Note: the PDK is modified. The flow below ran on ASAP7 with modified .lib files, in which the cells' delays, pin capacitances and power were randomly rescaled. The results are therefore not those of the original ASAP7. The other PDK files (.lef, .gds, wire RC) are unchanged.

### config.mk
export PLATFORM = asap7
export DESIGN_NAME = seq_counter
export DESIGN_NICKNAME = d
export VERILOG_FILES = /design/src/rtl/cpu_pkg.sv /design/src/rtl/seq_counter_sc_decoder.sv /design/src/rtl/seq_counter.sv
export SDC_FILE = /design/constraint.sdc
export NUM_CORES = 1
export LEC_CHECK = 0
export ABC_AREA = 1
export BUFFER_PORTS_ARGS = -buffer_cell BUFx4_ASAP7_75t_R
export CAP_MARGIN = 20
export CORE_MARGIN = 1
export CORE_UTILIZATION = 49
export CORNER = TC
export DETAILED_ROUTE_END_ITERATION = 7
export PLACE_DENSITY = 0.89
export SLEW_MARGIN = 25
export SYNTH_ARGS = -nofsm -noshare
export SYNTH_HDL_FRONTEND = slang
export SYNTH_SLANG_ARGS = --single-unit
export TC_NLDM_LIB_FILES = /design/modified/asap7sc7p5t_AO_RVT_TT_nldm_211120.lib /design/modified/asap7sc7p5t_INVBUF_RVT_TT_nldm_220122.lib /design/modified/asap7sc7p5t_OA_RVT_TT_nldm_211120.lib /design/modified/asap7sc7p5t_SIMPLE_RVT_TT_nldm_211120.lib /design/modified/asap7sc7p5t_SEQ_RVT_TT_nldm_220123.lib
export TNS_END_PERCENT = 100
### constraint.sdc
# times in ps, capacitances in fF
create_clock -name clk -period 200 [get_ports clk]
set_input_delay 20 -clock clk [delete_from_list [all_inputs] [get_ports clk]]
set_output_delay 20 -clock clk [all_outputs]
set_load 2 [all_outputs]
### src/rtl/cpu_pkg.sv
// Shared CPU control definitions: sequence-counter geometry and run-state encoding.
package cpu_pkg;

    localparam int SC_W    = 3;
    localparam int SC_LAST = 7;
    localparam int T_N     = 1 << SC_W;
    localparam int ICNT_W  = 16;

    typedef enum logic [1:0] {
        ST_HALTED = 2'd0,
        ST_RUN    = 2'd1,
        ST_STEP   = 2'd2
    } sc_state_t;

endpackage

### src/rtl/seq_counter_sc_decoder.sv
// Combinational one-hot decode of the T-state number.
module sc_decoder
    import cpu_pkg::*;
(
    input  logic [SC_W-1:0] sc,
    output logic [T_N-1:0]  t_onehot
);

    always_comb begin
        t_onehot     = '0;
        t_onehot[sc] = 1'b1;
    end

endmodule

### src/rtl/seq_counter.sv
// T-state sequence counter with run/step/halt control, memory-stall hold,
// retired-instruction count and a sticky wrap-without-clear error flag.
module seq_counter
    import cpu_pkg::*;
(
    input  logic              clk,
    input  logic              rst,
    input  logic              start,
    input  logic              halt_req,
    input  logic              step_req,
    input  logic              sc_clr,
    input  logic              mem_busy,
    input  logic              mem_ready,
    output logic [SC_W-1:0]   sc,
    output logic [T_N-1:0]    t_onehot,
    output logic              fetch,
    output logic              halted,
    output logic [ICNT_W-1:0] instr_count,
    output logic              sc_err
);

    sc_state_t state;
    sc_state_t state_nx;
    logic      halt_pend;
    logic      running;
    logic      stall;
    logic      advance;
    logic      at_last;
    logic      boundary;

    assign running  = (state != ST_HALTED);
    assign stall    = running & mem_busy & ~mem_ready;
    assign advance  = running & ~stall;
    assign at_last  = (sc == SC_W'(SC_LAST));
    assign boundary = advance & (sc_clr | at_last);

    always_comb begin
        state_nx = state;
        case (state)
            ST_HALTED: begin
                // halt_req has priority: neither start nor step may leave HALTED while it is high
                if (!halt_req) begin
                    if (start)         state_nx = ST_RUN;
                    else if (step_req) state_nx = ST_STEP;
                end
            end
            ST_RUN: begin
                if (boundary && (halt_pend || halt_req)) state_nx = ST_HALTED;
            end
            ST_STEP: begin
                if (boundary) state_nx = ST_HALTED;
            end
            default: state_nx = ST_HALTED;
        endcase
    end

    always_ff @(posedge clk) begin
        if (rst) begin
            state       <= ST_HALTED;
            sc          <= '0;
            instr_count <= '0;
            sc_err      <= 1'b0;
            halt_pend   <= 1'b0;
        end else begin
            state <= state_nx;

            if (!running)      sc <= '0;
            else if (boundary) sc <= '0;
            else if (advance)  sc <= sc + SC_W'(1);

            if (boundary) instr_count <= instr_count + ICNT_W'(1);

            if (boundary && at_last && !sc_clr) sc_err <= 1'b1;

            // Pending halt survives stalls and is dropped whenever RUN is left
            if (state == ST_RUN && state_nx == ST_RUN) halt_pend <= halt_pend | halt_req;
            else                                       halt_pend <= 1'b0;
        end
    end

    assign fetch  = running & (sc == '0);
    assign halted = ~running;

    sc_decoder u_sc_decoder (
        .sc       (sc),
        .t_onehot (t_onehot)
    );

endmodule

### asap7_excerpts/config.mk
# From asap7/config.mk (excerpt)
# A value set with ?= is a default, which the design's own settings replace.
export DONT_USE_CELLS          = *x1p*_ASAP7* *xp*_ASAP7*
export DONT_USE_CELLS          += SDF* ICG*
export IO_PLACER_H             ?= M4
export IO_PLACER_V             ?= M5
export PLACE_DENSITY ?= 0.60
export MIN_ROUTING_LAYER       ?= M2
export MIN_CLK_ROUTING_LAYER   ?= M4
export MAX_ROUTING_LAYER       ?= M7
### asap7_excerpts/tech.lef
# From asap7/lef/asap7_tech_1x_201209.lef (excerpt)
LAYER M2
  TYPE ROUTING ;
  DIRECTION HORIZONTAL ;
  WIDTH 0.018 ;
  PITCH 0.045 0.036 ;
END M2
LAYER M3
  TYPE ROUTING ;
  DIRECTION VERTICAL ;
  PITCH 0.036 ;
  WIDTH 0.018 ;
END M3
LAYER M4
  TYPE ROUTING ;
  DIRECTION HORIZONTAL ;
  PITCH 0.048 ;
  WIDTH 0.024 ;
END M4
LAYER M5
  TYPE ROUTING ;
  DIRECTION VERTICAL ;
  PITCH 0.048 ;
  WIDTH 0.024 ;
END M5
LAYER M6
  TYPE ROUTING ;
  DIRECTION HORIZONTAL ;
  PITCH 0.064 ;
  WIDTH 0.032 ;
END M6
LAYER M7
  TYPE ROUTING ;
  DIRECTION VERTICAL ;
  PITCH 0.064 ;
  WIDTH 0.032 ;
  TYPE ROUTING ;
  DIRECTION VERTICAL ;
END M7
# From asap7/lef/asap7sc7p5t_28_R_1x_220121a.lef (excerpt)
SITE asap7sc7p5t
  CLASS CORE ;
  SIZE 0.054 BY 0.270 ;
END asap7sc7p5t
### asap7_excerpts/setRC.tcl
# From asap7/setRC.tcl (excerpt)
# Resistance in kohm and capacitance in fF, per um of wire. Final timing uses extracted values instead.
set_layer_rc -layer M2 -resistance 4.62311E-02 -capacitance 1.84542E-01
set_layer_rc -layer M3 -resistance 3.63251E-02 -capacitance 1.53955E-01
set_layer_rc -layer M4 -resistance 2.03083E-02 -capacitance 1.89434E-01
set_layer_rc -layer M5 -resistance 1.93005E-02 -capacitance 1.71593E-01
set_layer_rc -layer M6 -resistance 1.18619E-02 -capacitance 1.76146E-01
set_layer_rc -layer M7 -resistance 1.25311E-02 -capacitance 1.47030E-01
set_wire_rc -signal -resistance 3.23151E-02 -capacitance 1.73323E-01
set_wire_rc -clock -resistance 5.13971E-02 -capacitance 1.44549E-01
### asap7_excerpts/modified/cells.lib
/* modified .lib (not the original values) */
/* An excerpt, not the whole library; the values are the modified ones that the flow read. Cells:
   for some kinds of gate, the type with the most total area after synthesis (run 1). It also covers
   part of the worst setup path after layout (run 1). Some of that path's arcs have their delay
   table, with only the index points near the path's slews and loads. The other tables are samples,
   cut to their first index points. Units and nominal conditions, the same in each file, are given
   once. Everything else is left out. */
/* /design/modified/asap7sc7p5t_AO_RVT_TT_nldm_211120.lib (modified) */
library (asap7sc7p5t_AO_RVT_TT_nldm_211120) {
  delay_model : table_lookup;
  capacitive_load_unit (1,ff);
  leakage_power_unit : "1pW";
  time_unit : "1ps";
  voltage_unit : "1V";
  nom_voltage : 0.7;
  lu_table_template (delay_template_7x7_x1) {
    variable_1 : input_net_transition;
    variable_2 : total_output_net_capacitance;
  }
  cell (AOI21x1_ASAP7_75t_R) {
    area : 0.11664;
    leakage_power () {
      value : 313.589;
    }
    pin (Y) {
      direction : output;
      function : "(!A1 * !B) + (!A2 * !B)";
      timing () {
        related_pin : "A2";
        timing_sense : negative_unate;
        timing_type : combinational;
        cell_rise (delay_template_7x7_x1) {
          index_1 ("5, 10, 20");
          index_2 ("0.72, 1.44, 2.88, 5.76");
          values ( \
            "8.51032, 10.8585, 15.5078, 24.7722", \
            "9.6485, 12.0256, 16.6803, 25.9617", \
            "11.7165, 14.2509, 18.9383, 28.2156" \
          );
        }
      }
    }
    pin (A1) {
      direction : input;
      capacitance : 1.43515;
    }
    pin (A2) {
      direction : input;
      capacitance : 1.24264;
    }
    pin (B) {
      direction : input;
      capacitance : 1.46334;
    }
  }
}
/* /design/modified/asap7sc7p5t_INVBUF_RVT_TT_nldm_220122.lib (modified) */
library (asap7sc7p5t_INVBUF_RVT_TT_nldm_211120) {
  lu_table_template (delay_template_7x7_x1) {
    variable_1 : input_net_transition;
    variable_2 : total_output_net_capacitance;
  }
  power_lut_template (power_template_7x7_x1) {
    variable_1 : input_transition_time;
    variable_2 : total_output_net_capacitance;
  }
  cell (BUFx3_ASAP7_75t_R) {
    area : 0.08748;
    pin (Y) {
      direction : output;
      function : "A";
      timing () {
        related_pin : "A";
        timing_sense : positive_unate;
        timing_type : combinational;
        cell_rise (delay_template_7x7_x1) {
          index_1 ("20, 40, 80");
          index_2 ("1.44, 2.88, 5.76, 11.52");
          values ( \
            "13.0556, 14.5732, 17.255, 22.2472", \
            "16.4013, 17.9642, 20.6909, 25.7459", \
            "20.9173, 22.5652, 25.3172, 30.3761" \
          );
        }
      }
    }
    pin (A) {
      direction : input;
      capacitance : 0.705141;
    }
  }
  cell (BUFx6f_ASAP7_75t_R) {
    area : 0.1458;
    leakage_power () {
      value : 642.557;
    }
    pin (Y) {
      direction : output;
      function : "A";
    }
    pin (A) {
      direction : input;
      capacitance : 1.34721;
    }
  }
  cell (INVx1_ASAP7_75t_R) {
    area : 0.04374;
    leakage_power () {
      value : 97.7133;
    }
    pin (Y) {
      direction : output;
      function : "!A";
      internal_power () {
        related_pin : "A";
        rise_power (power_template_7x7_x1) {
          index_1 ("5, 10, 20");
          index_2 ("0.72, 1.44");
          values ( \
            "0.110634, 0.113529", \
            "0.105776, 0.108507", \
            "0.104072, 0.105798" \
          );
        }
      }
    }
    pin (A) {
      direction : input;
      capacitance : 0.644725;
    }
  }
  cell (INVx2_ASAP7_75t_R) {
    area : 0.05832;
    pin (Y) {
      direction : output;
      function : "!A";
      timing () {
        related_pin : "A";
        timing_sense : negative_unate;
        timing_type : combinational;
        cell_fall (delay_template_7x7_x1) {
          index_1 ("10, 20, 40");
          index_2 ("1.44, 2.88");
          values ( \
            "7.38283, 9.93776", \
            "9.69104, 13.1072", \
            "12.7258, 17.4474" \
          );
        }
      }
    }
    pin (A) {
      direction : input;
      capacitance : 1.24052;
    }
  }
}
/* /design/modified/asap7sc7p5t_OA_RVT_TT_nldm_211120.lib (modified) */
library (asap7sc7p5t_OA_RVT_TT_nldm_211120) {
  lu_table_template (delay_template_7x7_x1) {
    variable_1 : input_net_transition;
    variable_2 : total_output_net_capacitance;
  }
  cell (OAI21x1_ASAP7_75t_R) {
    area : 0.11664;
    leakage_power () {
      value : 242.347;
    }
    pin (Y) {
      direction : output;
      function : "(!A1 * !A2) + (!B)";
      timing () {
        related_pin : "A1";
        timing_sense : negative_unate;
        timing_type : combinational;
        cell_rise (delay_template_7x7_x1) {
          index_1 ("5, 10");
          index_2 ("0.72, 1.44, 2.88");
          values ( \
            "11.1581, 14.2359, 20.3442", \
            "12.7965, 15.9052, 22.052" \
          );
        }
      }
    }
    pin (A1) {
      direction : input;
      capacitance : 1.12352;
    }
    pin (A2) {
      direction : input;
      capacitance : 0.962022;
    }
    pin (B) {
      direction : input;
      capacitance : 1.2632;
    }
  }
}
/* /design/modified/asap7sc7p5t_SIMPLE_RVT_TT_nldm_211120.lib (modified) */
library (asap7sc7p5t_SIMPLE_RVT_TT_nldm_211120) {
  lu_table_template (delay_template_7x7_x1) {
    variable_1 : input_net_transition;
    variable_2 : total_output_net_capacitance;
  }
  power_lut_template (power_template_7x7_x1) {
    variable_1 : input_transition_time;
    variable_2 : total_output_net_capacitance;
  }
  cell (AND3x1_ASAP7_75t_R) {
    area : 0.08748;
    leakage_power () {
      value : 169.277;
    }
    pin (Y) {
      direction : output;
      function : "(A * B * C)";
      timing () {
        related_pin : "A";
        timing_sense : positive_unate;
        timing_type : combinational;
        cell_rise (delay_template_7x7_x1) {
          index_1 ("5, 10");
          index_2 ("0.72, 1.44");
          values ( \
            "21.4651, 25.1719", \
            "22.735, 26.4881" \
          );
        }
      }
    }
    pin (A) {
      direction : input;
      capacitance : 0.766682;
    }
    pin (B) {
      direction : input;
      capacitance : 0.71892;
    }
    pin (C) {
      direction : input;
      capacitance : 0.717977;
    }
  }
  cell (NAND2x1_ASAP7_75t_R) {
    area : 0.08748;
    leakage_power () {
      value : 103.096;
    }
    pin (Y) {
      direction : output;
      function : "(!A) + (!B)";
    }
    pin (A) {
      direction : input;
      capacitance : 1.19812;
    }
    pin (B) {
      direction : input;
      capacitance : 1.1983;
    }
  }
  cell (NAND2x2_ASAP7_75t_R) {
    area : 0.1458;
    pin (Y) {
      direction : output;
      function : "(!A) + (!B)";
      timing () {
        related_pin : "B";
        timing_sense : negative_unate;
        timing_type : combinational;
        cell_rise (delay_template_7x7_x1) {
          index_1 ("10, 20, 40");
          index_2 ("5.76, 11.52");
          values ( \
            "18.2613, 29.2786", \
            "21.6613, 32.6307", \
            "28.578, 39.9112" \
          );
        }
      }
    }
    pin (A) {
      direction : input;
      capacitance : 2.32568;
    }
    pin (B) {
      direction : input;
      capacitance : 2.46782;
    }
  }
  cell (NOR2x1_ASAP7_75t_R) {
    area : 0.08748;
    leakage_power () {
      value : 92.731;
    }
    pin (Y) {
      direction : output;
      function : "(!A * !B)";
      internal_power () {
        related_pin : "B";
        rise_power (power_template_7x7_x1) {
          index_1 ("5, 10, 20");
          index_2 ("0.72, 1.44");
          values ( \
            "0.125445, 0.127903", \
            "0.121468, 0.12525", \
            "0.118737, 0.120753" \
          );
        }
      }
    }
    pin (A) {
      direction : input;
      capacitance : 1.19162;
    }
    pin (B) {
      direction : input;
      capacitance : 1.21044;
    }
  }
  cell (NOR2x2_ASAP7_75t_R) {
    area : 0.1458;
    pin (Y) {
      direction : output;
      function : "(!A * !B)";
      timing () {
        related_pin : "A";
        timing_sense : negative_unate;
        timing_type : combinational;
        cell_fall (delay_template_7x7_x1) {
          index_1 ("5, 10");
          index_2 ("1.44, 2.88, 5.76");
          values ( \
            "6.39683, 8.20922, 11.6969", \
            "7.62682, 9.42131, 12.9387" \
          );
        }
      }
    }
    pin (A) {
      direction : input;
      capacitance : 2.29764;
    }
    pin (B) {
      direction : input;
      capacitance : 2.44049;
    }
  }
  cell (NOR3x2_ASAP7_75t_R) {
    area : 0.2916;
    pin (Y) {
      direction : output;
      function : "(!A * !B * !C)";
      timing () {
        related_pin : "B";
        timing_sense : negative_unate;
        timing_type : combinational;
        cell_fall (delay_template_7x7_x1) {
          index_1 ("5, 10");
          index_2 ("2.88, 5.76, 11.52, 23.04");
          values ( \
            "9.64834, 13.2007, 20.1711, 33.9757", \
            "10.853, 14.4028, 21.4221, 35.2249" \
          );
        }
      }
    }
    pin (A) {
      direction : input;
      capacitance : 3.16879;
    }
    pin (B) {
      direction : input;
      capacitance : 3.09893;
    }
    pin (C) {
      direction : input;
      capacitance : 2.85871;
    }
  }
  cell (OR3x1_ASAP7_75t_R) {
    area : 0.08748;
    leakage_power () {
      value : 158.058;
    }
    pin (Y) {
      direction : output;
      function : "(A) + (B) + (C)";
      timing () {
        related_pin : "A";
        timing_sense : positive_unate;
        timing_type : combinational;
        cell_rise (delay_template_7x7_x1) {
          index_1 ("5, 10, 20");
          index_2 ("0.72, 1.44");
          values ( \
            "10.3777, 12.7647", \
            "11.6847, 14.0672", \
            "13.9272, 16.3155" \
          );
        }
      }
    }
    pin (A) {
      direction : input;
      capacitance : 0.591509;
    }
    pin (B) {
      direction : input;
      capacitance : 0.553062;
    }
    pin (C) {
      direction : input;
      capacitance : 0.553348;
    }
  }
  cell (XOR2x1_ASAP7_75t_R) {
    area : 0.17496;
    leakage_power () {
      value : 287.768;
    }
    pin (Y) {
      direction : output;
      function : "(A * !B) + (!A * B)";
      timing () {
        related_pin : "A";
        timing_sense : positive_unate;
        timing_type : combinational;
        when : "!B";
        cell_rise (delay_template_7x7_x1) {
          index_1 ("5, 10, 20");
          index_2 ("0.72, 1.44, 2.88");
          values ( \
            "15.4705, 18.3081, 23.5926", \
            "17.0095, 19.7914, 25.0931", \
            "19.9027, 22.6568, 27.9404" \
          );
        }
      }
    }
    pin (A) {
      direction : input;
      capacitance : 2.21774;
    }
    pin (B) {
      direction : input;
      capacitance : 2.22297;
    }
  }
}
/* /design/modified/asap7sc7p5t_SEQ_RVT_TT_nldm_220123.lib (modified) */
library (asap7sc7p5t_SEQ_RVT_TT_nldm_220123) {
  lu_table_template (delay_template_7x7) {
    variable_1 : input_net_transition;
    variable_2 : total_output_net_capacitance;
  }
  power_lut_template (passive_power_template_7x1) {
    variable_1 : input_transition_time;
  }
  cell (DFFHQNx1_ASAP7_75t_R) {
    area : 0.2916;
    leakage_power () {
      value : 413.527;
    }
    pin (QN) {
      direction : output;
      function : "IQN";
      timing () {
        related_pin : "CLK";
        timing_sense : non_unate;
        timing_type : rising_edge;
        cell_rise (delay_template_7x7) {
          index_1 ("20, 40");
          index_2 ("1.44, 2.88, 5.76");
          values ( \
            "57.8844, 65.9803, 79.5534", \
            "63.3954, 71.4972, 85.0659" \
          );
        }
      }
    }
    pin (CLK) {
      direction : input;
      capacitance : 0.564936;
      internal_power () {
        when : "(!D * !QN)";
        fall_power (passive_power_template_7x1) {
          index_1 ("5, 10, 20");
          values ( \
            "0.378732, 0.376467, 0.372574" \
          );
        }
      }
    }
    pin (D) {
      direction : input;
      capacitance : 0.664998;
    }
    ff (IQN,IQNN) {
      clocked_on : "CLK";
      next_state : "!D";
    }
  }
}
Results with the modified .lib:
; After elaboration in Yosys (flattened, before gate mapping)
; Index checks and enable logic that the tools add are counted.
[classes]
n_addsub = 2
mul = 0
n_div = 0
n_lt_le_gt_ge = 2
n_eq_ne = 4
shift = 0
n_mux = 8
bitwise = 11
n_reduce_logical = 12
[ops]
columns = op, n
row1 = "adder 16 x 1 -> 16 bit, second input constant", 1
row2 = 2-to-1 mux 2 bit, 5
row3 = case mux 2 bit (3 select lines), 1
row4 = AND 1 bit, 5
row5 = logical AND 1 bit, 5
row6 = "equality test 2 x 1 -> 1 bit, second input constant", 2
row7 = "< comparator 3 x 4 -> 1 bit, second input constant", 1
row8 = inverter 1 bit, 4
row9 = "adder 3 x 1 -> 3 bit, second input constant", 1
row10 = demux 1 bit (select 3 bit), 1
row11 = "equality test 3 bit, second input constant", 1
row12 = "greater-or-equal comparator 3 x 1 -> 1 bit, second input constant", 1
row13 = logical NOT 3 bit, 1
row14 = OR reduction 3 bit, 1
row15 = "equality test 2 bit, second input constant", 1
row16 = logical NOT 2 bit, 1
row17 = bitwise OR 1 bit, 2
row18 = nonzero test 2 bit, 1
row19 = OR reduction 2 bit, 1
row20 = logical NOT 1 bit, 1
row21 = logical OR 1 bit, 1
row22 = 2-to-1 mux 1 bit, 1
[totals]
reg_bits = 23
latch_bits = 0
ramBits = 0
rom_bits = 0
inputBits = 8
out_inout_bits = 30
wordCells = 44
memories = 0

; Longest topological paths before layout
; Gate-level depths: netlist (run 1).
[depth]
ltp_word = 13
depth_mapped = 8
depth_no_buf = 8

; Cells and area by module
; A second synthesis (run 1) with hierarchy kept.
[hier_totals]
cells_unflattened = 165
area_unflattened_um2 = 20.018
[by_module_without_submodules]
columns = mod, instances, cells_each, area_per_inst_um2, seq_area_each_um2
row1 = seq_counter, 1, 150, 17.788, 6.707
row2 = sc_decoder, 1, 15, 2.231, 0.000

; Least setup slack after synthesis (run 1)
; No wires, ideal clock.
[synth_timing]
kind = reg2reg
startpoint = reg state[0]
endpoint = reg sc[1]
setup_ps = 20.7
t_arrival_ps = 199.0
required_time_ps = 179.3
path_slack_ps = -19.6
stages_incl_launch_ff = 7
n_path_buf = 0
period_less_slack_ps = 219.6
path_cell_list = DFFHQNx1 -> NAND2x2 -> NAND2x2 -> INVx2 -> NAND2x2 -> XOR2x1 -> AND3x2
[synth_between]
elab_chain_cells = 7
word_cells_on_any_way = 8
classes_between = bitwise: 6 / reduce/logical: 2
[synth_rtl]
columns = element, line
row1 = start: declaration, seq_counter.sv:22  ; sc_state_t state;
row2 = start signal: assignment, seq_counter.sv:65  ; state <= state_nx;
row3 = nonzero test 2 bit (*), seq_counter.sv:31  ; assign running = (state != ST_HALTED);
row4 = AND 1 bit (2 in a row), seq_counter.sv:32  ; assign stall = running & mem_busy & ~mem_ready;
row5 = inverter 1 bit, seq_counter.sv:33  ; assign advance = running & ~stall;
row6 = AND 1 bit, seq_counter.sv:33
row7 = AND 1 bit, seq_counter.sv:35  ; assign boundary = advance & (sc_clr | at_last);
row8 = OR reduction 3 bit (no line), -
row9 = end signal: assignment, seq_counter.sv:69  ; else if (advance) sc <= sc + SC_W'(1);
row10 = end: declaration, seq_counter.sv:14  ; output logic [SC_W-1:0] sc,
; Every way passes the cells marked *; elsewhere a longest branch is shown, timed or not.
; A chain may end at the register's enable or synchronous reset.

; Worst setup path after layout (run 1)
[layout_timing]
startpoint = reg sc[0]
endpoint = reg instr_count[8]
[layout_between]
elab_chain_cells = 3
[layout_rtl]
columns = element, line
row1 = equality test 3 bit, seq_counter.sv:34  ; assign at_last = (sc == SC_W'(SC_LAST));
row2 = bitwise OR 1 bit, seq_counter.sv:35
row3 = AND 1 bit, seq_counter.sv:35
row4 = end signal: assignment, seq_counter.sv:71  ; if (boundary) instr_count <= instr_count + ICNT_W'(1);
row5 = end: declaration, seq_counter.sv:18  ; output logic [ICNT_W-1:0] instr_count,
; No other way between the ends.

; The excerpt's cells in the synthesized netlist (run 1)
[synth_cells_by_type]
columns = cell_type, n, total_area_um2
row1 = DFFHQNx1, 23, 6.707
row2 = NOR2x1, 22, 1.925
row3 = INVx1, 32, 1.400
row4 = AND3x1, 15, 1.312
row5 = AOI21x1, 10, 1.166
row6 = NAND2x1, 12, 1.050
row7 = NAND2x2, 6, 0.875
row8 = OAI21x1, 4, 0.467
row9 = NOR2x2, 3, 0.437
row10 = BUFx6f, 2, 0.292
row11 = NOR3x2, 1, 0.292
row12 = INVx2, 4, 0.233
row13 = OR3x1, 2, 0.175
row14 = XOR2x1, 1, 0.175
row15 = types not in the excerpt (12), 32, 3.805
row16 = total, 169, 20.310

; Slew, load and delay along the final worst setup path (run 1)
; Extracted parasitics: loads include the wires, and delays are computed at the effective capacitance, not at the whole load.
[layout_launch]
kind = reg2reg
launch_clock_arrival_ps = 31.8
[layout_arcs]
columns = cell_type, arc, edges, wire_delay_in_ps, input_transition_ps, load_cap_fF, cell_delay_ps
row1 = DFFHQNx1, CLK -> QN, rise -> rise, 0.0, 27.8, 1.77, 61.8
row2 = BUFx3, A -> Y, rise -> rise, 0.1, 28.3, 2.35, 15.3
row3 = NOR2x2, A -> Y, rise -> fall, 0.2, 7.7, 2.25, 8.0
row4 = AOI21x1, A2 -> Y, fall -> rise, 0.2, 9.5, 2.43, 14.9
row5 = BUFx3, A -> Y, rise -> rise, 0.4, 23.3, 3.03, 15.2
row6 = NOR3x2, B -> Y, rise -> fall, 0.2, 8.8, 6.50, 14.8
row7 = NAND2x2, B -> Y, fall -> rise, 0.6, 25.8, 5.89, 23.7
row8 = INVx2, A -> Y, rise -> fall, 0.3, 34.5, 2.71, 15.7
row9 = AOI211x1, B -> Y, fall -> rise, 0.2, 17.6, 1.00, 14.7
[layout_capture]
t_arrival_ps = 218.3
required_time_ps = 219.6
path_slack_ps = 1.4

Results with the modified .lib:
==> results of run 1 <==
cell usage after synthesis:
master and count:
INVx1 32, DFFHQNx1 23, NOR2x1 22, AND3x1 15, NAND2x1 12, AOI21x1 10, AO21x1 8, NOR3x1 8
NAND2x2 6, INVx2 4, OAI21x1 4, AND2x2 3, NOR2x2 3, AOI211x1 2, BUFx2 2, BUFx6f 2
NAND3x1 2, OA21x2 2, OR3x1 2, AND2x4 1, AND3x2 1, AND4x1 1, AO32x1 1, INVx3 1
NOR3x2 1, XOR2x1 1
flip-flops by register name, summed over array words and instances (netlist names):
name,cells
halt_pend,1
instr_count,16
sc,3
sc_err,1
state,2
through the flow:
step	setup TNS [ps]	power (W)	hold slack, ps	util [%]
after global routing	-25.8	0.000202	2.02	74.7
after floorplan	-272	0.000120	28.7	-
after CTS	0	0.000196	2.58	72.7
after detailed placement	-20.9	0.000135	42.9	70.8
after global placement	-0.381	0.000135	42.9	70.8
final	0	0.000197	2.17	74.7
area by class of cell:
class | count | area (um^2)
fill | 185 | 10.0
multi-input combinational | 105 | 11.8
tap | 46 | 1.34
clock buffer | 4 | 0.292
sequential | 23 | 6.72
inverter | 37 | 1.74
timing repair buffer | 79 | 7.63
report_power, final:
| part | switching (W) | internal, W | leakage, nW |
|---|---|---|---|
| Combinational | 0.0000253 | 0.0000171 | 44.3 |
| Clock | 0.0000468 | 0.0000161 | 0.428 |
| Sequential | 0.000000783 | 0.0000907 | 9.17 |
| Total | 0.0000729 | 0.000124 | 53.9 |
kinds of logic (layout without fill, tap and decap cells):
kind of cell	after synthesis	in the layout	synth area share (%)
buffers and inverters	41	120	10.6
DFF	23	23	33.0
and+or+nand+nor	77	77	40.8
AOI/OAI and AO/OA	27	27	14.8
xor gates and xnor gates	1	1	0.861
per-layer routing:
metal	vias up	track usage, %	share of wire [%]
M5	0	4.41	7.2
M6	0	0	0
M2	855	14.7	33
M7	-	0	0
M4	31	1.68	8.0
M3	97	15.6	51
M1	681	-	-
repair_timing:
item / in CTS / in global routing
pin swaps: 0 / 12
setup buffers: 5 / 4
setup endpoints to repair: 12 / 14
hold buffers: 0 / 0
resized for setup: 1 / 5
final timing paths:
path / from / to / slack [ps] / cells past startpoint
hold reg to reg: sc_err$_SDFFE_PP0P_ / sc_err$_SDFFE_PP0P_ / 54 / 1
hold / removal: rst / instr_count[15]$_SDFFE_PP0P_ / 2 / 2
setup / recovery: sc[0]$_SDFFE_PP0P_ / instr_count[8]$_SDFFE_PP0P_ / 1 / 8
setup reg to reg: sc[0]$_SDFFE_PP0P_ / instr_count[8]$_SDFFE_PP0P_ / 1 / 8
worst register-to-register path: cells and delay by family (launching register included):
kind	cells	stage delay, ps
buf+inv	3	47
compound gates	2	30
simple gates	3	48
flops	1	62
==> results.md, run 1 <==
* Slew Viols, Final at 0
* CTS H-tree lvls at 1
* Port bufs at 37
* DR iter-0 viols at 14
* Worst-margin pin slew at 47.2 ps
* Die ar. at 71.2 um^2
* Fin nets at 257
* Final Hold Fails at 0
* Unrepaired setup endpoints after global routing: true
* CTS Buf Count at 3
* Most common cell after layout, fill and taps aside: BUFx3
* Final GP Congestion at 0.479
* Most frequent cells in the layout: BUFx3, BUFx4, INVx1
* Crit. End Element: flop
* Pre-CTS WS at -3.69 ps
* Ant diodes at 0
* Cell accounting for the most synthesized area: DFFHQNx1
* Total Routing Usage GR at 7.46%
* Crit path largest cell delay at 62 ps
* GRT Residual Overflow at 0
* Fraction of layout cells with a size suffix above 1 at 44.4%
* Hold Path Class: in2reg
* Cell Pwr Density at 6660 nW/um^2
* Min Clock Period, post-route at 199 ps
* Mapped Cells at 169
* Root Buffer: BUFx2
* Setup skew after layout at 2.42 ps
* Row cnt at 23
* Core Region at 39.6 um^2
* Post-synth top area share at 33.0%
* # IOs at 38
* Final period util at 99.3%
* CP dominant cell by count: BUFx3
* Via count at 1664
* DIE WIDTH at 8.44 um
* M3 routed WL at 213 um
* Worst setup SP type: flop
* Crit path max fanout at 4
* Post-Syn Area at 20.3 um^2
* Max VDD drop at 3.09 mV
* CTS clk-pin slew, worst paths at 29 ps
* Area growth from synthesis to layout at 45.4%
* Max_cap viols at 0
* Mean area per synthesized cell at 0.120 um^2
* WL M2 at 136 um
* Outcome: finished, final reports clean
* Routed WL at 414 um
* Worst skew pair latency at 32 ps
* Placed Cells at 281
* Buf+Inv Stages, Crit Path at 3
* Synth area leaders: DFFHQNx1, NOR2x1, INVx1
* Netlist cell types at 26
* F_max at 5030 MHz
* Number of synthesis warnings at 1
* Final Non-Filler Cells at 294
* CP Class: reg2reg
* PnR worst setup slack at 1.38 ps
* Die height at 8.44 um
* Clk buf depth at 2
* Seq/Total Area, Yosys at 33.0%
* Largest net degree at the start of global routing at 15
* Fin area at 29.5 um^2
* Crit path max-delay cell type: DFFHQNx1
* DP Area at 28.0 um^2
* First-pass GRT wire length at 662 um
* Remaining antenna violation count after routing at 0
* Vias per std cell at 5.66
* Number of global-route vias before repair at 1634
* First drt pass iteration count at 2
* Clk sinks at 23
* #FFs+latches synth at 23
* Leak at 53.9 nW
* Dpl hpwl at 321 um
* TritonCTS clock tree: done
* WL/cell at 1.41 um
* Crit path required time at 220 ps
* M4 WL post-DR at 33 um
* Top delay family on crit path: flip-flops
* # DRC at 0
* Initial Util at 51.3%
* CP arrival at 218 ps
* CP Cell Sequence: BUFx3 > NOR2x2 > AOI21x1 > BUFx3 > NOR3x2 > NAND2x2 > INVx2 > AOI211x1
* Syn_nets at 177
* Relative slew slack at 85.3%
* Finish-stage setup viols at 0
Power figures use the tool's default switching activity.
==> inputs of run 2 (changes only) <==
--- a/config.mk
+++ b/config.mk
@@ -8,2 +8,3 @@
 export ABC_AREA = 1
+export ABC_CLOCK_PERIOD_IN_PS = 200
 export BUFFER_PORTS_ARGS = -buffer_cell BUFx4_ASAP7_75t_R
--- a/constraint.sdc
+++ b/constraint.sdc
@@ -4,2 +4,2 @@
 set_output_delay 20 -clock clk [all_outputs]
-set_load 2 [all_outputs]
+set_load 10 [all_outputs]
Results with the modified .lib:
==> results.md, run 2 (synthesis gave the netlist of run 1 again) <==
* Outcome: finished, final reports clean (unchanged)
* PnR worst setup slack at 0.684 ps (was 1.38 ps)
* Unrepaired setup endpoints after global routing: true (unchanged)
* Most common cell after layout, fill and taps aside: BUFx3 (unchanged)
* Area growth from synthesis to layout at 46.5% (was 45.4%)
* Crit path largest cell delay at 57 ps (was 62 ps)
* Crit path required time at 225 ps (was 220 ps)
* TritonCTS clock tree: done (unchanged)
* Final Hold Fails at 0 (unchanged)
* M4 WL post-DR at 34 um (was 33 um)
* Leak at 54.3 nW (was 53.9 nW)
* Finish-stage setup viols at 0 (unchanged)
* Crit. End Element: flop (unchanged)
* Total Routing Usage GR at 7.58% (was 7.46%)
* Top delay family on crit path: simple AND/OR/NAND/NOR gates (was flip-flops)
* Fraction of layout cells with a size suffix above 1 at 46.3% (was 44.4%)
* Largest Register: instr_count (unchanged)
* CTS clk-pin slew, worst paths at 30 ps (was 29 ps)
* Routed WL at 421 um (was 414 um)
* CP Cell Sequence: BUFx3 > NAND2x2 > NAND2x2 > INVx2 > NAND2x2 > XOR2x1 > AND3x2 (was BUFx3 > NOR2x2 > AOI21x1 > BUFx3 > NOR3x2 > NAND2x2 > INVx2 > AOI211x1)
* CP Class: reg2reg (unchanged)
* Worst skew pair latency at 33 ps (was 32 ps)
* Final GP Congestion at 0.494 (was 0.479)
* DIE WIDTH at 8.44 um (unchanged)
* WL M2 at 142 um (was 136 um)
* Ant diodes at 0 (unchanged)
* F_max at 5020 MHz (was 5030 MHz)
* DR iter-0 viols at 4 (was 14)
* Via count at 1649 (was 1664)
* CTS H-tree lvls at 1 (unchanged)
* Final period util at 99.7% (was 99.3%)
* First drt pass iteration count at 2 (unchanged)
* Max VDD drop at 3.16 mV (was 3.09 mV)
* # IOs at 38 (unchanged)
* Fillers at 184 (was 185)
* Root Buffer: BUFx2 (unchanged)
* Worst setup SP type: flop (unchanged)
* Pre-CTS WS at -7.68 ps (was -3.69 ps)
* Buf+Inv Stages, Crit Path at 2 (was 3)
* Core Region at 39.6 um^2 (unchanged)
* Row cnt at 23 (unchanged)
* Crit path capture: sc[1]$_SDFFE_PP0P_ (was instr_count[8]$_SDFFE_PP0P_)
* Most frequent cells in the layout: BUFx3, BUFx4, INVx1 (unchanged)
* Relative slew slack at 85.8% (was 85.3%)
* Setup crit start: state[1]$_SDFF_PP0_ (was sc[0]$_SDFFE_PP0P_)
* Setup_tns at 0 ps (unchanged)
* RR Endpoint: sc[1]$_SDFFE_PP0P_ (was instr_count[8]$_SDFFE_PP0P_)
* Dpl hpwl at 313 um (was 321 um)
* Port bufs at 37 (unchanged)
* Largest registers: instr_count: 16 flops, sc: 3 flops, state: 2 flops (unchanged)
* CTS Buf Count at 3 (unchanged)
* R2R setup slack at 0.7 ps (was 1 ps)
* Number of global-route vias before repair at 1531 (was 1634)
* Final core utilization at 75.2% (was 74.7%)
* Reg2reg path depth at 7 (was 8)
* Clk buf depth at 2 (unchanged)
* Vias per std cell at 5.65 (was 5.66)
* Clk sinks at 23 (unchanged)
* Die height at 8.44 um (unchanged)
* CP arrival at 224 ps (was 218 ps)
* Cell Pwr Density at 6890 nW/um^2 (was 6660 nW/um^2)
* Worst-margin pin slew at 45.3 ps (was 47.2 ps)
* M3 routed WL at 215 um (was 213 um)
* Min Clock Period, post-route at 199 ps (about the same)
* # DRC at 0 (unchanged)
* Crit path max fanout at 4 (unchanged)
* Number of stages on the worst setup path at 7 (was 8)
* Fin nets at 255 (was 257)
* Slew Viols, Final at 0 (unchanged)
* Setup skew after layout at 3.83 ps (was 2.42 ps)
* Max_cap viols at 0 (unchanged)
* Initial Util at 51.3% (unchanged)
* Hold Path Class: in2reg (unchanged)
* Largest net degree at the start of global routing at 15 (unchanged)
* Crit path max-delay cell type: DFFHQNx1 (unchanged)
* CP dominant cell by count: NAND2x2 (was BUFx3)
* Remaining antenna violation count after routing at 0 (unchanged)
* WL/cell at 1.44 um (was 1.41 um)
* Die ar. at 71.2 um^2 (unchanged)
* Max reg flops at 16 (unchanged)
* R2r startpoint: state[1]$_SDFF_PP0_ (was sc[0]$_SDFFE_PP0P_)
* Hold slack at 2.94 ps (was 2.17 ps)
* GRT Residual Overflow at 0 (unchanged)
* First-pass GRT wire length at 652 um (was 662 um)
run 2: area by class of cell:
type                       count  area, um^2  area share, %
inverter                      37        1.78           5.98
clock buffer                   4       0.292          0.980
sequential                    23        6.71           22.5
multi-input combinational    105        12.1           40.8
tap                           46        1.34           4.51
timing repair buffer          77        7.51           25.2
run 2: worst min path at each step:
stage / from / to / slack, ps / cells after the start
finish: sc_clr / sc_err$_SDFFE_PP0P_ / 3 / 3
global route: rst / instr_count[15]$_SDFFE_PP0P_ / 2 / 2
CTS: rst / instr_count[15]$_SDFFE_PP0P_ / 2 / 2
global placement: rst / instr_count[13]$_SDFFE_PP0P_ / 44 / 2
detailed placement: rst / instr_count[15]$_SDFFE_PP0P_ / 43 / 2
floorplan: sc_clr / sc_err$_SDFFE_PP0P_ / 29 / 2
run 2: metal layers:
layer | vias up | global-route usage, % | share of wire (%)
M7 | - | 0 | 0
M6 | 0 | 0 | 0
M5 | 0 | 4.54 | 6.7
M4 | 30 | 2.76 | 8.1
M3 | 79 | 15.7 | 51
M2 | 862 | 14.3 | 34
M1 | 678 | - | -
run 2: stage by stage:
| stage | instance area, um^2 | instances | total power (W) |
|---|---|---|---|
| after floorplan | 20.4 | 169 | 0.000128 |
| after global placement | 27.6 | 277 | 0.000140 |
| after detailed placement | 27.6 | 277 | 0.000140 |
| after CTS | 28.5 | 286 | 0.000202 |
| after global routing | 29.8 | 292 | 0.000211 |
| final | 29.8 | 292 | 0.000205 |
run 2: repair_timing:
action | in CTS | in global routing
setup buffers | 5 | 6
gates resized for setup | 4 | 15
pin swaps | 1 | 15
hold buffers | 0 | 0
endpoints found under the setup margin | 10 | 19
cloned | 0 | 0
run 2: where the power goes:
| group | internal (W) | total (W) | switching [W] |
|---|---|---|---|
| registers | 0.0000907 | 0.0000915 | 0.000000751 |
| logic | 0.0000166 | 0.0000495 | 0.0000328 |
| clock network | 0.0000161 | 0.0000640 | 0.0000478 |
| total | 0.000123 | 0.000205 | 0.0000814 |
run 2: worst reg2reg max path: stages, from the launching register on:
cell      delay (ps)
DFFHQNx1          57
BUFx3             15
NAND2x2           11
NAND2x2           23
INVx2             19
NAND2x2           19
XOR2x1            21
AND3x2            27
==> inputs of run 3 (changes only) <==
- ABC_AREA: 1 -> unset
- CORE_UTILIZATION: 49 -> 47
- PLACE_DENSITY: 0.89 -> 0.88
Results with the modified .lib:
==> results.md, run 3 <==
* Outcome: finished with violations (was finished, final reports clean)
* Failing checks: setup timing
* XOR/XNOR share of the synthesized area at 2.97% (was 0.861%)
* Max VDD drop at 5.44 mV (was 3.16 mV)
* Synth area leaders: DFFHQNx1, AND3x1, INVx1 (was DFFHQNx1, NOR2x1, INVx1)
* Largest registers: instr_count: 16 flops, sc: 3 flops, state: 2 flops (unchanged)
* Mean area per synthesized cell at 0.118 um^2 (was 0.120 um^2)
* Root Buffer: BUFx2 (unchanged)
* Max reg flops at 16 (unchanged)
* Ys flop type: DFFHQNx1 (unchanged)
* Crit path largest cell delay at 70 ps (was 57 ps)
* PnR worst setup slack at -38.9 ps (was 0.684 ps)
* CP Cell Sequence: NAND2x2 > INVx4 > AO221x2 > OR4x1 > XNOR2x2 > AND2x2 (was BUFx3 > NAND2x2 > NAND2x2 > INVx2 > NAND2x2 > XOR2x1 > AND3x2)
* DIE WIDTH at 7.96 um (was 8.44 um)
* CP arrival at 262 ps (was 224 ps)
* Most common cell after layout, fill and taps aside: BUFx4 (was BUFx3)
* Complex-gate fraction of the synthesized area at 12.1% (was 14.8%)
* Clk sinks at 23 (unchanged)
* Fin nets at 221 (was 255)
* GRT Residual Overflow at 0 (unchanged)
* Crit path max fanout at 8 (was 4)
* Finish-stage setup viols at 20 (was 0)
* Internal Power at 0.000121 W (was 0.000123 W)
* Syn_nets at 149 (was 177)
* Asr flop ratio synth at 0% (unchanged)
* Adder-Cell Fraction of Synth Area at 0% (unchanged)
* Max_cap viols at 0 (unchanged)
* #FFs+latches synth at 23 (unchanged)
* Final period util at 119% (was 99.7%)
* CTS Buf Count at 3 (unchanged)
* WL/cell at 1.49 um (was 1.44 um)
* Sw Ratio at 38.5% (was 39.7%)
* Largest net degree at the start of global routing at 21 (was 15)
* First-pass GRT wire length at 603 um (was 652 um)
* Cell Pwr Density at 7740 nW/um^2 (was 6890 nW/um^2)
* Die height at 7.96 um (was 8.44 um)
* TritonCTS clock tree: done (unchanged)
* Total Routing Usage GR at 7.69% (was 7.58%)
* Worst skew pair latency at 34 ps (was 33 ps)
* Dpl hpwl at 283 um (was 313 um)
* DP Area at 23.8 um^2 (was 27.6 um^2)
* NetSw at 0.0000760 W (was 0.0000814 W)
* # DRC at 0 (unchanged)
* Number of global-route vias before repair at 1495 (was 1531)
* Largest Register: instr_count (unchanged)
* Vias per std cell at 5.93 (was 5.65)
* CTS clk-pin slew, worst paths at 30 ps (about the same)
* Most frequent cell after synthesis: INVx1 (unchanged)
* Remaining antenna violation count after routing at 0 (unchanged)
* Post-Syn Area at 16.7 um^2 (was 20.3 um^2)
* Initial Util at 50.0% (was 51.3%)
* Hold Path Class: in2reg (unchanged)
* Via count at 1505 (was 1649)
* Routed WL at 378 um (was 421 um)
* Number of synthesis warnings at 1 (unchanged)
* Final Hold Fails at 0 (unchanged)
* Final core utilization at 76.4% (was 75.2%)
* # IOs at 38 (unchanged)
* Seq pwr share at 46.4% (was 44.6%)
* Area growth from synthesis to layout at 52.8% (was 46.5%)
* Leak at 52.1 nW (was 54.3 nW)
* Min Clock Period, post-route at 239 ps (was 199 ps)
* Min-delay src: sc_clr (unchanged)
* Most frequent cells in the layout: BUFx4, BUFx3, INVx1 (was BUFx3, BUFx4, INVx1)
* Fin area at 25.5 um^2 (was 29.8 um^2)
* Clock power share at 32.1% (was 31.2%)
* Clk buf depth at 2 (unchanged)
* Slew Viols, Final at 0 (unchanged)
* CTS H-tree lvls at 1 (unchanged)
* Worst setup SP type: flop (unchanged)
* M4 WL post-DR at 42 um (was 34 um)
* First drt pass iteration count at 2 (unchanged)
* Core Region at 33.4 um^2 (was 39.6 um^2)
* Ant diodes at 0 (unchanged)
* WL M2 at 118 um (was 142 um)
* Largest family of logic cells by synthesized area: simple AND/OR/NAND/NOR gates (unchanged)
* Gate power share at 21.5% (was 24.1%)
* R2r startpoint: state[1]$_SDFF_PP0_ (unchanged)
* Relative slew slack at 86.6% (was 85.8%)
* F_max at 4190 MHz (was 5020 MHz)
* Mapped Cells at 141 (was 169)
* Synth top cells by count: INVx1, DFFHQNx1, AND3x1, OR3x1, NAND2x1 (was INVx1, DFFHQNx1, NOR2x1, AND3x1, NAND2x1)
* DR iter-0 viols at 41 (was 4)
* Netlist cell types at 24 (was 26)
* Die ar. at 63.3 um^2 (was 71.2 um^2)
* Crit. End Element: flop (unchanged)
* Setup crit start: state[1]$_SDFF_PP0_ (unchanged)
* Worst-margin pin slew at 42.8 ps (was 45.3 ps)
* Crit path max-delay cell type: DFFHQNx1 (unchanged)
* Post-synth top area share at 40.2% (was 33.0%)
* Port bufs at 37 (unchanged)
* Crit path required time at 223 ps (was 225 ps)
* Setup skew after layout at 3.55 ps (was 3.83 ps)
* Unrepaired setup endpoints after global routing: true (unchanged)
* Setup_tns at -536 ps (was 0 ps)
* Simple-gate share of the synthesized area at 33.4% (was 40.8%)
* Row cnt at 21 (was 23)
* CP Class: reg2reg (unchanged)
* M3 routed WL at 194 um (was 215 um)
* Cell accounting for the most synthesized area: DFFHQNx1 (unchanged)
* Seq/Total Area, Yosys at 40.2% (was 33.0%)
* Fraction of layout cells with a size suffix above 1 at 48.6% (was 46.3%)
* Final GP Congestion at 0.600 (was 0.494)
-- run 3: cell types whose count changed in the layout (fill, tap and decap cells not counted), sizes merged, moves of 5 or more --
cell / delta
OR3: +9
NOR2: -25
NAND2: -8
INV: -7
AOI21: -8
OR4: +5
NOR3: -9
AND3: +6
-- run 3: path summary, 6_finish.rpt --
check	to	slack [ps]	depth (start not counted)
worst min register to register	sc_err$_SDFFE_PP0P_	56	1
worst min-delay path	sc_err$_SDFFE_PP0P_	2	3
worst max-delay path	instr_count[8]$_SDFFE_PP0P_	-39	6
worst max register to register	instr_count[8]$_SDFFE_PP0P_	-39	6
-- run 3: critical path, delay by kind of cell, from the launching register on --
family	cells	cell delay [ps]
AOI/OAI and AO/OA	1	40
xor gates and xnor gates	1	30
buffers and inverters	1	9
DFF	1	70
and+or+nand+nor	3	79
-- run 3: through the flow --
step	instances	hold slack, ps	power, W	setup WS, ps
after CTS	252	0.728	0.000196	-40.1
after global routing	254	0.248	0.000203	-44.7
after global placement	241	29.1	0.000133	-44.0
after detailed placement	241	30.2	0.000133	-46.5
final	254	1.57	0.000197	-38.9
after floorplan	141	13.9	0.000121	-69.1
-- run 3: layout make-up --
class / instances / area [um^2]
flip-flops and latches: 23 / 6.71
inverters: 29 / 1.41
well taps: 42 / 1.22
fillers: 153 / 7.87
multi-input cells: 82 / 8.43
clock inverters: 1 / 0.0729
clock buffers: 3 / 0.219
repair buffers: 74 / 7.44
-- run 3: power groups by stage --
stage | logic [W] | clock network [W] | registers (W)
3_3_place_gp | 0.0000365 | 0 | 0.0000960
6_report | 0.0000424 | 0.0000634 | 0.0000917
3_5_place_dp | 0.0000370 | 0 | 0.0000960
4_1_cts | 0.0000408 | 0.0000640 | 0.0000916
2_1_floorplan | 0.0000236 | 0 | 0.0000971
5_1_grt | 0.0000437 | 0.0000678 | 0.0000917
-- run 3: kinds of logic after synthesis --
logic type                count (synthesis)
xor gates and xnor gates                  3
and+or+nand+nor                          61
buffers and inverters                    36
DFF                                      23
AOI/OAI and AO/OA                        18
-- run 3: timing repair --
action,CTS,global route
resized for setup,7,11
endpoints found under the setup margin,23,25
hold buffers,2,0
endpoints found under the hold margin,1,0
pin swaps,5,8
setup buffers,6,4
-- run 3: layer usage --
layer	part of all wire [%]	track usage [%]	vias up
M1	-	-	605
M2	31	13.0	786
M3	51	16.6	91
M4	11	3.96	23
M5	5.8	4.04	0
M6	0	0	0
M7	0	0	-
